`src/rtl/btn_sw_conditioner_pkg.sv`:
```
// Shared defaults for the button/switch input conditioner.
// Widths and limits here are the board defaults; instances may override them.
package btn_sw_conditioner_pkg;

    localparam int NB_BTN      = 4;
    localparam int NB_SW       = 4;
    localparam int NB_DEB      = 20;
    localparam int DEB_LIMIT   = 2**19;
    localparam int NB_LONG     = 26;
    localparam int LONG_LIMIT  = 2**25;
    localparam int SYNC_STAGES = 2;

endpackage

```
`src/rtl/btn_sw_conditioner_if.sv`:
```
// Raw button/switch inputs and conditioned level/pulse outputs.
// The master drives the raw inputs; the slave is the conditioner.
interface btn_sw_conditioner_if #(
    parameter int BTN_W = btn_sw_conditioner_pkg::NB_BTN,
    parameter int SW_W  = btn_sw_conditioner_pkg::NB_SW
);

    logic [BTN_W-1:0] i_btn;
    logic [SW_W-1:0]  i_sw;
    logic [BTN_W-1:0] o_btn;
    logic [BTN_W-1:0] o_btn_rise;
    logic [BTN_W-1:0] o_btn_fall;
    logic [SW_W-1:0]  o_sw;
    logic [BTN_W-1:0] o_btn_long;

    modport master (
        output i_btn, i_sw,
        input  o_btn, o_btn_rise, o_btn_fall, o_sw, o_btn_long
    );

    modport slave (
        input  i_btn, i_sw,
        output o_btn, o_btn_rise, o_btn_fall, o_sw, o_btn_long
    );

endinterface

```
`src/rtl/btn_sw_conditioner_debounce_chan.sv`:
```
// One conditioned channel: synchronizer, debounce counter, stable level, edge pulses.
// Long-press detection is built only when BTN_LONG_PRESS_EN is defined.
module debounce_chan #(
    parameter int NB_DEB     = btn_sw_conditioner_pkg::NB_DEB,
    parameter int DEB_LIMIT  = btn_sw_conditioner_pkg::DEB_LIMIT,
    parameter int NB_LONG    = btn_sw_conditioner_pkg::NB_LONG,
    parameter int LONG_LIMIT = btn_sw_conditioner_pkg::LONG_LIMIT
) (
    input  logic clock,
    input  logic ck_rst,
    input  logic raw,
    output logic level,
    output logic rise,
    output logic fall,
    output logic long_pulse
);
    import btn_sw_conditioner_pkg::SYNC_STAGES;

    localparam logic [NB_DEB-1:0] DEB_LAST = NB_DEB'(DEB_LIMIT - 1);

    logic [SYNC_STAGES-1:0] sync_reg;
    logic [NB_DEB-1:0]      cnt_reg, cnt_next;
    logic                   stable_reg, stable_next;
    logic                   rise_reg, rise_next;
    logic                   fall_reg, fall_next;
    logic                   synced;

    assign synced = sync_reg[SYNC_STAGES-1];

    always_ff @(posedge clock or negedge ck_rst) begin
        if (!ck_rst) begin
            sync_reg   <= '0;
            cnt_reg    <= '0;
            stable_reg <= 1'b0;
            rise_reg   <= 1'b0;
            fall_reg   <= 1'b0;
        end else begin
            sync_reg   <= {sync_reg[SYNC_STAGES-2:0], raw};
            cnt_reg    <= cnt_next;
            stable_reg <= stable_next;
            rise_reg   <= rise_next;
            fall_reg   <= fall_next;
        end
    end

    // Any agreeing sample discards the run, so bounces never accumulate credit.
    always_comb begin
        cnt_next    = cnt_reg;
        stable_next = stable_reg;
        rise_next   = 1'b0;
        fall_next   = 1'b0;
        if (synced == stable_reg) begin
            cnt_next = '0;
        end else if (cnt_reg >= DEB_LAST) begin
            cnt_next    = '0;
            stable_next = synced;
            rise_next   = synced;
            fall_next   = !synced;
        end else begin
            cnt_next = cnt_reg + 1'b1;
        end
    end

    assign level = stable_reg;
    assign rise  = rise_reg;
    assign fall  = fall_reg;

`ifdef BTN_LONG_PRESS_EN
    localparam logic [NB_LONG-1:0] LONG_LAST = NB_LONG'(LONG_LIMIT - 1);

    logic [NB_LONG-1:0] long_cnt_reg;
    logic               long_done_reg;
    logic               long_reg;

    // Counting starts the cycle after the level rises; a release on the same edge wins.
    always_ff @(posedge clock or negedge ck_rst) begin
        if (!ck_rst) begin
            long_cnt_reg  <= '0;
            long_done_reg <= 1'b0;
            long_reg      <= 1'b0;
        end else if (!stable_next) begin
            long_cnt_reg  <= '0;
            long_done_reg <= 1'b0;
            long_reg      <= 1'b0;
        end else if (stable_reg) begin
            if (long_cnt_reg != LONG_LAST) begin
                long_cnt_reg <= long_cnt_reg + 1'b1;
            end
            long_reg <= (long_cnt_reg == LONG_LAST) && !long_done_reg;
            if (long_cnt_reg == LONG_LAST) begin
                long_done_reg <= 1'b1;
            end
        end else begin
            long_reg <= 1'b0;
        end
    end

    assign long_pulse = long_reg;
`else
    assign long_pulse = 1'b0;
`endif

endmodule

```
`src/rtl/btn_sw_conditioner.sv`:
```
// Board input front end: debounced levels for buttons and switches, press/release pulses
// for buttons, and an optional long-press pulse enabled by BTN_LONG_PRESS_EN.
module btn_sw_conditioner #(
    parameter int NB_BTN     = btn_sw_conditioner_pkg::NB_BTN,
    parameter int NB_SW      = btn_sw_conditioner_pkg::NB_SW,
    parameter int NB_DEB     = btn_sw_conditioner_pkg::NB_DEB,
    parameter int DEB_LIMIT  = btn_sw_conditioner_pkg::DEB_LIMIT,
    parameter int NB_LONG    = btn_sw_conditioner_pkg::NB_LONG,
    parameter int LONG_LIMIT = btn_sw_conditioner_pkg::LONG_LIMIT
) (
    input  logic                  clock,
    input  logic                  ck_rst,
    btn_sw_conditioner_if.slave   bus
);

    for (genvar gi = 0; gi < NB_BTN; gi++) begin : g_btn
        debounce_chan #(
            .NB_DEB    (NB_DEB),
            .DEB_LIMIT (DEB_LIMIT),
            .NB_LONG   (NB_LONG),
            .LONG_LIMIT(LONG_LIMIT)
        ) u_chan (
            .clock     (clock),
            .ck_rst    (ck_rst),
            .raw       (bus.i_btn[gi]),
            .level     (bus.o_btn[gi]),
            .rise      (bus.o_btn_rise[gi]),
            .fall      (bus.o_btn_fall[gi]),
            .long_pulse(bus.o_btn_long[gi])
        );
    end

    // Switches are level-only; their pulse outputs have no consumer.
    for (genvar gi = 0; gi < NB_SW; gi++) begin : g_sw
        debounce_chan #(
            .NB_DEB    (NB_DEB),
            .DEB_LIMIT (DEB_LIMIT),
            .NB_LONG   (NB_LONG),
            .LONG_LIMIT(LONG_LIMIT)
        ) u_chan (
            .clock     (clock),
            .ck_rst    (ck_rst),
            .raw       (bus.i_sw[gi]),
            .level     (bus.o_sw[gi]),
            .rise      (),
            .fall      (),
            .long_pulse()
        );
    end

endmodule

```
`src/flat_wrapper.sv`:
```
// flat-port wrapper written by rule: the top's interface ports become plain ports
module btn_sw_conditioner_flat 
#(
    parameter int NB_BTN     = btn_sw_conditioner_pkg::NB_BTN,
    parameter int NB_SW      = btn_sw_conditioner_pkg::NB_SW,
    parameter int NB_DEB     = btn_sw_conditioner_pkg::NB_DEB,
    parameter int DEB_LIMIT  = btn_sw_conditioner_pkg::DEB_LIMIT,
    parameter int NB_LONG    = btn_sw_conditioner_pkg::NB_LONG,
    parameter int LONG_LIMIT = btn_sw_conditioner_pkg::LONG_LIMIT
)
  (clock, ck_rst, bus_i_btn, bus_i_sw, bus_o_btn, bus_o_btn_rise, bus_o_btn_fall, bus_o_sw, bus_o_btn_long);
  btn_sw_conditioner_if #(.BTN_W((4)), .SW_W((4))) bus_i ();
  input  logic clock;
  input  logic ck_rst;
  input wire logic [$bits(bus_i.i_btn)-1:0] bus_i_btn;
  input wire logic [$bits(bus_i.i_sw)-1:0] bus_i_sw;
  output wire logic [$bits(bus_i.o_btn)-1:0] bus_o_btn;
  output wire logic [$bits(bus_i.o_btn_rise)-1:0] bus_o_btn_rise;
  output wire logic [$bits(bus_i.o_btn_fall)-1:0] bus_o_btn_fall;
  output wire logic [$bits(bus_i.o_sw)-1:0] bus_o_sw;
  output wire logic [$bits(bus_i.o_btn_long)-1:0] bus_o_btn_long;
  assign bus_i.i_btn = bus_i_btn;
  assign bus_i.i_sw = bus_i_sw;
  assign bus_o_btn = bus_i.o_btn;
  assign bus_o_btn_rise = bus_i.o_btn_rise;
  assign bus_o_btn_fall = bus_i.o_btn_fall;
  assign bus_o_sw = bus_i.o_sw;
  assign bus_o_btn_long = bus_i.o_btn_long;
  btn_sw_conditioner #(.NB_BTN(NB_BTN), .NB_SW(NB_SW), .NB_DEB(NB_DEB), .DEB_LIMIT(DEB_LIMIT), .NB_LONG(NB_LONG), .LONG_LIMIT(LONG_LIMIT)) u_core (.clock(clock), .ck_rst(ck_rst), .bus(bus_i));
endmodule
```
`config.mk`:
```
export PLATFORM = asap7
export DESIGN_NAME = btn_sw_conditioner_flat
export DESIGN_NICKNAME = d
export VERILOG_FILES = /design/src/rtl/btn_sw_conditioner_pkg.sv /design/src/rtl/btn_sw_conditioner_if.sv /design/src/rtl/btn_sw_conditioner_debounce_chan.sv /design/src/rtl/btn_sw_conditioner.sv /design/src/flat_wrapper.sv
export SDC_FILE = /design/constraint.sdc
export NUM_CORES = 1
export LEC_CHECK = 0
export ABC_CLOCK_PERIOD_IN_PS = 270
export BUFFER_PORTS_ARGS = -buffer_cell BUFx2_ASAP7_75t_R
export CORE_UTILIZATION = 50
export CORNER = TC
export CTS_BUF_LIST = BUFx4_ASAP7_75t_R BUFx8_ASAP7_75t_R BUFx16f_ASAP7_75t_R
export DETAILED_ROUTE_END_ITERATION = 12
export PLACE_DENSITY_LB_ADDON = 0.25
export RECOVER_POWER = 50
export SYNTH_ARGS = -nofsm -noshare
export SYNTH_HDL_FRONTEND = slang
export SYNTH_SLANG_ARGS = --single-unit
```
`constraint.sdc`:
```
# times in ps, capacitances in fF
create_clock -name clock -period 270 [get_ports clock]
set_input_delay 40.5 -clock clock [delete_from_list [all_inputs] [get_ports clock]]
set_output_delay 40.5 -clock clock [all_outputs]
set_load 2 [all_outputs]
```
# Yosys cells after proc, flatten, opt, wreduce, memory -nomap -nowiden
# Index checks and enable logic that the tools add are counted.
[classes]
add_sub_neg = 8
magnitude_cmp = 8
n_eq_ne = 8
n_mux = 32
n_bitwise = 8
reduce_logical = 12
[ops]
columns = ["cell", "n"]
rows = [
  ["$mux W20", 16],
  ["$add A20 B1 Y20 const B", 8],
  ["$ge A20 B19 Y1 const B", 8],
  ["$mux W1", 16],
  ["$reduce_and A2 Y1", 8],
  ["$eq A1 B1 Y1", 8],
  ["$not A1 Y1", 8],
  ["$logic_not A1 Y1", 4],
]
[totals]
reg_bits = 192
in_bits = 10
wordCells = 108

# Logic depth before layout (Yosys ltp)
# Gate-level depths: netlist of run 1.
[logic_depth]
depth_word = 3
ltp_mapped = 7
mapped_depth_nobuf = 4

# By module
# Synthesis of run 1 repeated with hierarchy kept, for this count alone.
[unflattened]
cells_unflattened = 816
area_unflattened_um2 = 136.119
[modules_own_cells]
columns = ["module", "instances", "cells_each", "area_each_um2", "seq_area_each_um2"]
rows = [
  ["debounce_chan", 8, 102, 17.015, 9.098],
]

# Worst setup path before layout of run 1
# Ideal clock, no wire load.
[synth_timing]
path_type = "reg2reg"
startpoint = "reg u_core.g_sw[2].u_chan.cnt_reg[0]"
endpoint = "reg u_core.g_sw[2].u_chan.cnt_reg[16]"
setup_time_ps = 19.7
t_arrival_ps = 273.8
t_required_ps = 250.3
setup_slack_ps = -23.5
path_stages_with_launch = 7
n_path_buf = 2
path_cell_list = "DFFASRHQNx1 -> OR5x1 -> BUFx3 -> OR3x1 -> BUFx3 -> OAI21x1 -> AND3x2"
[synth_between]
elab_chain_cells = 3
[synth_lines]
columns = ["element", "line", "source"]
rows = [
  ["start, declared", "btn_sw_conditioner_debounce_chan.sv:22", "logic [NB_DEB-1:0] cnt_reg, cnt_next;"],
  ["start signal, assigned", "btn_sw_conditioner_debounce_chan.sv:39", "cnt_reg <= cnt_next;"],
  ["$add A20 B1 Y20 or $ge A20 B19 Y1 (tied branches)", "btn_sw_conditioner_debounce_chan.sv:60, btn_sw_conditioner_debounce_chan.sv:54", ""],
  ["$mux W20 *", "btn_sw_conditioner_debounce_chan.sv:54", "end else if (cnt_reg >= DEB_LAST) begin"],
  ["$mux W20 *", "btn_sw_conditioner_debounce_chan.sv:52", "if (synced == stable_reg) begin"],
  ["net u_core.g_sw[2].u_chan.cnt_next[16]", "btn_sw_conditioner_debounce_chan.sv:22", ""],
]
# Mark *: on every way through the listed nets, which the timed path passes. The rest lies on a longest branch.
# A chain may end at the register's enable or synchronous reset.

# Final worst setup path of run 1
[layout_timing]
startpoint = "reg u_core.g_btn[1].u_chan.cnt_reg[4]"
endpoint = "reg u_core.g_btn[1].u_chan.cnt_reg[8]"
[layout_between]
elab_chain_cells = 3
[layout_lines]
columns = ["element", "line"]
rows = [
  ["start, declared", "btn_sw_conditioner_debounce_chan.sv:22"],
  ["start signal, assigned", "btn_sw_conditioner_debounce_chan.sv:39"],
  ["$add A20 B1 Y20 or $ge A20 B19 Y1 (tied branches)", "btn_sw_conditioner_debounce_chan.sv:60, btn_sw_conditioner_debounce_chan.sv:54"],
  ["$mux W20 *", "btn_sw_conditioner_debounce_chan.sv:54"],
  ["$mux W20 *", "btn_sw_conditioner_debounce_chan.sv:52"],
  ["net u_core.g_btn[1].u_chan.cnt_next[8]", "btn_sw_conditioner_debounce_chan.sv:22"],
]
# Marked as above.

==> impl_metrics.yaml, run 1 <==
cts:
  clkTransAtPathRegs_ps: 16
  cts_root_buffer: "BUFx4"
  cts.sinks: 184
  cts_tree: "done"
  htreeDepth: 4
  cts_inserted_buffers: 17
  clk_path_buf_depth: 2
  clock_latency_ps: 110
worst_setup_path:
  cp_num_buf_inv: 1
  cpPeakStageDelay_ps: 63
  reg2reg_depth: 5
  crit_slowest_cell: "DFFASRHQNx1"
  crit_type: "register to register"
  r2r_start: "u_core.g_btn[1].u_chan.cnt_reg[4]"
  r2r-end: "u_core.g_btn[1].u_chan.cnt_reg[8]"
  crit_chain: "OR5x1 -> BUFx6f -> OR4x1 -> XOR2x2 -> AND2x4"
  required_ps: 354
  cp.arrival_ps: 355
  worstSetupEndpointType: "register"
  cp_max_fo: 4
  critical-path-top-delay-family: "simple AND/OR/NAND/NOR gates"
  ff2ff_setup_slack_ps: -2
  cp-start-kind: "register"
synth:
  netlist_area_um2: 131
  postSynthCellCount: 790
  synthAdderAreaFrac_pct: 0
  synth_seq_cells: 184
  synthFlopType: "DFFASRHQNx1"
  synth_xor_xnor_area_share_pct: 4.52
  yosys.cell_types.count: 33
  synth_comb_area_leader: "simple AND/OR/NAND/NOR gates"
  yosys_warnings: 1
  yosys.area_share.simple_pct: 25.7
  synth_seq_area_share_pct: 53.1
  synth_compound_area_share_pct: 11.5
  synthArstFlopShare_pct: 100
  avgSynthCellArea_um2: 0.166
die:
  die_h_um: 18.2
  core-area_um2: 257
  die_w_um: 18.2
  start_util_pct: 51.1
  floorplan.die_area_um2: 331
  rows: 59
  io_pins: 30
final_layout:
  fillers: 1249
  stdcell_area_um2: 165
  nets: 1176
  insertedDiodeCount: 0
  multi_input_area_um2: 55.3
  seqCellArea_um2: 69.8
  syn2layout_area_growth_pct: 25.8
  finish.utilization_pct: 64.2
  drive_above_1_share_pct: 37.2
pwr:
  p_leak_nw: 131
  p_clk_share_pct: 57.0
  combPwrFrac_pct: 8.6
  power.internal_uw: 993
  p_switching_uw: 419
  power.share.switching_pct: 29.6
  p_per_area_nw_per_um2: 8550
  peakVddDrop_v: 0.00562
  seqPwrFrac_pct: 34.4
global_route:
  grt_pass1_vias: 7977
  grt_max_degree: 45
  grtUsageTotal_pct: 7.70
  grt_pass1_wl_mm: 3.45
  grt-ovfl-total: 0
timing:
  finalSetupTns_ps: -1.59
  max_freq_mhz: 3680
  drv_slew: 0
  rsz0062_at_grt: "true"
  whs_ps: 3.24
  slew_headroom_pct: 37.7
  clock_skew_ps: 11.2
  setup_violations: 1
  fin_crit_sh_pct: 101
  hold_viol_final: 0
  fin_crit_ps: 272
  worstMarginPinSlew_ps: 199
  finalWorstSetupSlack_ps: -1.59
hold_path:
  hold_path_end: "u_core.g_sw[1].u_chan.sync_reg[0]"
  whs_path_depth: 5
  hold_class: "input pin to register"
  hold_start: "bus_i_sw[1]"
place:
  placedInstanceArea_um2: 153
  io_buffers: 25
  gp_congestion: 0.537
  hpwlAfterDp_mm: 1.42
route:
  firstDrtPassIters: 4
  routed_wl_mm: 2.01
  routedWlPerCell_um: 1.55
  ant_nets: 0
  via_per_inst: 6.53
  drtIter0Drc: 144
  drc: 0
  num_vias: 8474
status:
  violations: "setup timing"
  status: "finished, violations left"
flow_run:
  maxCapViolations: 0
==> tightest hold or removal path: stages <==
cell and delay, ps:
BUFx2 15, BUFx2 17, BUFx2 17, BUFx2 17, BUFx2 17
==> cell type report <==
class | count | area share, %
inverter | 49 | 1.32
clock buffer | 19 | 3.34
tap | 118 | 2.08
clock inverter | 13 | 0.953
sequential | 184 | 42.2
tie | 188 | 4.98
multi-input combinational | 503 | 33.5
timing repair buffer | 223 | 11.6
==> worst max path at each step <==
stage	startpoint	end	slack [ps]	depth (start not counted)
6_report	u_core.g_btn[1].u_chan.cnt_reg[4]	u_core.g_btn[1].u_chan.cnt_reg[8]	-2	5
5_1_grt	u_core.g_btn[1].u_chan.cnt_reg[4]	u_core.g_btn[1].u_chan.cnt_reg[8]	-5	5
4_1_cts	u_core.g_sw[2].u_chan.cnt_reg[11]	u_core.g_sw[2].u_chan.cnt_reg[2]	0.3	5
3_5_place_dp	u_core.g_btn[1].u_chan.cnt_reg[3]	u_core.g_btn[1].u_chan.cnt_reg[8]	2	5
3_3_place_gp	u_core.g_btn[1].u_chan.cnt_reg[3]	u_core.g_btn[1].u_chan.cnt_reg[8]	5	5
2_1_floorplan	u_core.g_btn[2].u_chan.cnt_reg[1]	u_core.g_btn[2].u_chan.cnt_reg[12]	-17	6
==> cells in the final DEF (no fill, tap or decap), types with 2 or more instances in the layout <==
master / Yosys / routed
OA211x2: 24 / 24
AND2x2: 21 / 13
INVx3: 0 / 2
OR3x2: 0 / 4
OR4x2: 3 / 4
BUFx16f: 0 / 16
AND5x1: 5 / 5
OAI21x1: 58 / 58
OR2x2: 21 / 21
AOI21x1: 7 / 7
INVx4: 0 / 2
OR4x1: 31 / 30
AO31x2: 7 / 7
OR3x1: 66 / 62
BUFx2: 33 / 74
OR5x1: 21 / 21
INVx5: 0 / 2
AND3x2: 24 / 24
NOR2x1: 14 / 14
XNOR2x2: 3 / 3
OA21x2: 14 / 14
OA31x2: 5 / 5
AO21x1: 5 / 5
CKINVDCx5p33: 0 / 2
AND2x4: 20 / 28
NAND2x1: 44 / 44
INVx2: 0 / 5
BUFx6f: 8 / 11
BUFx4: 0 / 2
NOR3x1: 8 / 8
INVx1: 49 / 47
BUFx4f: 0 / 2
DFFASRHQNx1: 184 / 184
TIEHIx1: 1 / 184
INVx6: 0 / 2
BUFx3: 11 / 136
AND3x1: 64 / 64
TIELOx1: 1 / 4
XOR2x2: 34 / 34
==> power groups by stage <==
stage	Combinational [mW]	Clock, mW	Sequential [mW]
after global placement	0.107	0	0.498
final	0.121	0.805	0.486
after floorplan	0.0632	0	0.504
after global routing	0.129	0.840	0.486
after CTS	0.120	0.814	0.487
after detailed placement	0.107	0	0.498
==> Yosys cell counts (11+ instances only) <==
master       instances  area (µm²)
BUFx3               11       0.962
AND3x1              64        5.60
AND2x2              21        1.84
OA21x2              14        1.43
OAI21x1             58        6.77
BUFx2               33        2.41
OR3x1               66        5.77
DFFASRHQNx1        184        69.8
XOR2x2              34        5.45
INVx1               49        2.14
OR2x2               21        1.84
NOR2x1              14        1.22
NAND2x1             44        3.85
OA211x2             24        2.80
AND2x4              20        2.92
OR4x1               31        3.16
OR5x1               21        2.45
AND3x2              24        2.45
==> timing repair <==
| action | CTS | global route |
|---|---|---|
| resized for setup | 0 | 9 |
| endpoints found under the setup margin | 7 | 45 |
| cloned | 0 | 1 |
| hold buffers | 42 | 1 |
| setup buffers | 7 | 19 |
| endpoints found under the hold margin | 96 | 1 |
| pin swaps | 7 | 14 |
==> cell families after synthesis <==
family / count (synthesis)
AO/OA/AOI/OAI: 121
XOR/XNOR: 37
buffers and inverters: 101
flip-flops: 184
other: 2
AND/OR/NAND/NOR: 345
==> metal layers <==
| metal | global-route usage (%) | vias up | wire (µm) |
|---|---|---|---|
| M7 | 0 | - | 0 |
| M3 | 16.2 | 301 | 1060 |
| M6 | 0 | 0 | 0 |
| M1 | - | 3311 | - |
| M4 | 1.78 | 39 | 122 |
| M2 | 17.9 | 4823 | 788 |
| M5 | 1.83 | 0 | 39 |
==> stage by stage <==
stage / cells / power [mW] / setup WS, ps
after floorplan: 976 / 0.567 / -16.7
after global placement: 1195 / 0.604 / 4.70
after detailed placement: 1195 / 0.606 / 1.74
after CTS: 1276 / 1.42 / 0.312
after global routing: 1297 / 1.45 / -4.51
final: 1297 / 1.41 / -1.59
Power figures use the tool's default switching activity.
==> inputs of run 2 (changes only) <==
--- a/config.mk
+++ b/config.mk
@@ -13,6 +13,7 @@
 export DETAILED_ROUTE_END_ITERATION = 12
 export PLACE_DENSITY_LB_ADDON = 0.25
 export RECOVER_POWER = 50
+export SKIP_CTS_REPAIR_TIMING = 1
 export SYNTH_ARGS = -nofsm -noshare
 export SYNTH_HDL_FRONTEND = slang
 export SYNTH_SLANG_ARGS = --single-unit
==> run 2 against run 1 <==
Against the previous run: the flow now finishes without violations; power barely moved; sequential power barely moved; clock power barely moved; non-clock buffer count fell by 1; global-route usage fell by 0.22 points; fmax rose by 0.87%; routed wire length fell by 0.70%; register-to-register slack improved by 2 ps; die area did not move; design area rose by 0.11%; first-iteration DRC count rose by 0.69%; critical path depth did not move; largest cell class unchanged.
==> impl_metrics.yaml, run 2 (synthesis gave the netlist of run 1 again) <==
timing:
  drv_slew: 0
  hold_viol_final: 0
  finalWorstSetupSlack_ps: 0.761
  fin_crit_ps: 269
  fin_crit_sh_pct: 99.7
  setup_violations: 0
  worstMarginPinSlew_ps: 207
  rsz0062_at_grt: "true"
  slew_headroom_pct: 35.2
  max_freq_mhz: 3710
  clock_skew_ps: 10.5
cts:
  cts_inserted_buffers: 17
  cts_root_buffer: "BUFx4"
  clk_path_buf_depth: 2
  cts_tree: "done"
  clkTransAtPathRegs_ps: 16
  clock_latency_ps: 109
  cts.sinks: 184
  htreeDepth: 4
die:
  die_h_um: 18.2
  io_pins: 30
  start_util_pct: 51.1
  floorplan.die_area_um2: 331
  die_w_um: 18.2
  core-area_um2: 257
  rows: 59
route:
  drc: 0
  firstDrtPassIters: 4
  routed_wl_mm: 2.00
  wl_m2_um: 789
  via_per_inst: 6.55
  ant_nets: 0
  routedWlPerCell_um: 1.54
  m3_length_mm: 1.05
  drtIter0Drc: 145
  num_vias: 8494
  dr_wl_m4_um: 120
worst_setup_path:
  cp.arrival_ps: 353
  cp_max_fo: 4
  required_ps: 354
  worstSetupEndpointType: "register"
  crit_slowest_cell: "DFFASRHQNx1"
  crit_chain: "OR5x1 -> BUFx6f -> OR4x1 -> XOR2x2 -> AND2x4"
  crit_type: "register to register"
  cpPeakStageDelay_ps: 61
  cp-start-kind: "register"
flow_run:
  maxCapViolations: 0
place:
  gp_congestion: 0.537
  pre_cts_slack_ps: 1.74
  io_buffers: 25
  hpwlAfterDp_mm: 1.42
  placedInstanceArea_um2: 153
global_route:
  grt_max_degree: 50
  grt-ovfl-total: 0
  grt_pass1_wl_mm: 3.36
  grt_pass1_vias: 7769
  grtUsageTotal_pct: 7.48
final_layout:
  final_cell_mix: "184 x DFFASRHQNx1, 184 x TIEHIx1, 131 x BUFx3"
  insertedDiodeCount: 0
  syn2layout_area_growth_pct: 25.9
  stdcell_area_um2: 165
  nets: 1175
  drive_above_1_share_pct: 37.2
pwr:
  p_leak_nw: 132
  p_per_area_nw_per_um2: 8540
  peakVddDrop_v: 0.00563
hold_path:
  hold_class: "input pin to register"
status:
  status: "complete, no violations"
run 2: cell count changes in the layout (fill, tap and decap cells not counted):
cell and delta:
BUFx6f +3, AND2x4 +1, BUFx3 -5, BUFx4f +1, AND2x2 -1
run 2: path summary, 6_finish.rpt:
| path | start | to | slack (ps) | cells after the start |
|---|---|---|---|---|
| hold / removal | bus_i_sw[1] | u_core.g_sw[1].u_chan.sync_reg[0] | 4 | 5 |
| setup / recovery | u_core.g_btn[1].u_chan.cnt_reg[2] | u_core.g_btn[1].u_chan.cnt_reg[8] | 0.8 | 5 |
| setup reg to reg | u_core.g_btn[1].u_chan.cnt_reg[2] | u_core.g_btn[1].u_chan.cnt_reg[8] | 0.8 | 5 |
| min in group asynchronous | ck_rst | u_core.g_btn[1].u_chan.rise | 26 | 5 |
| hold reg to reg | u_core.g_sw[0].u_chan.sync_reg[0] | u_core.g_sw[0].u_chan.sync_reg[1] | 40 | 1 |
| max in group asynchronous | ck_rst | u_core.g_sw[1].u_chan.cnt_reg[11] | 155 | 5 |
run 2: critical path: cells and delay by family, from the launching register on:
kind | cells | cell delay [ps]
flip-flops | 1 | 61
buffers and inverters | 1 | 24
AND/OR/NAND/NOR | 3 | 120
XOR/XNOR | 1 | 38
run 2: final cells by class:
cell class	instances	area, µm²
tap	118	3.44
multi-input combinational	503	55.4
tie	188	8.22
clock buffer	19	5.51
sequential	184	69.8
inverter	49	2.17
clock inverter	13	1.57
timing repair buffer	222	19.2
fill	1253	91.9
run 2: metal layers:
| layer | up-vias | track usage (%) | part of all wire [%] |
|---|---|---|---|
| M4 | 40 | 1.75 | 6.0 |
| M1 | 3309 | - | - |
| M5 | 0 | 1.76 | 2.0 |
| M2 | 4831 | 17.7 | 39 |
| M3 | 314 | 15.4 | 53 |
| M6 | 0 | 0 | 0 |
| M7 | - | 0 | 0 |
run 2: power by group:
part | switching, mW | internal, mW | total, mW
registers | 0.00682 | 0.480 | 0.486
clock network | 0.342 | 0.462 | 0.805
logic | 0.0691 | 0.0514 | 0.121
total | 0.418 | 0.993 | 1.41
run 2: per-stage QoR:
stage	power [mW]	util, %	TNS (ps)	hold WS, ps	std cells
final	1.41	64.3	0	3.71	1296
after global routing	1.45	64.3	-16.8	1.39	1296
after CTS	1.41	62.1	-31.2	-69.6	1227
after detailed placement	0.606	59.4	0	46.0	1195
after global placement	0.604	59.4	0	45.9	1195
after floorplan	0.567	-	-686	19.3	976
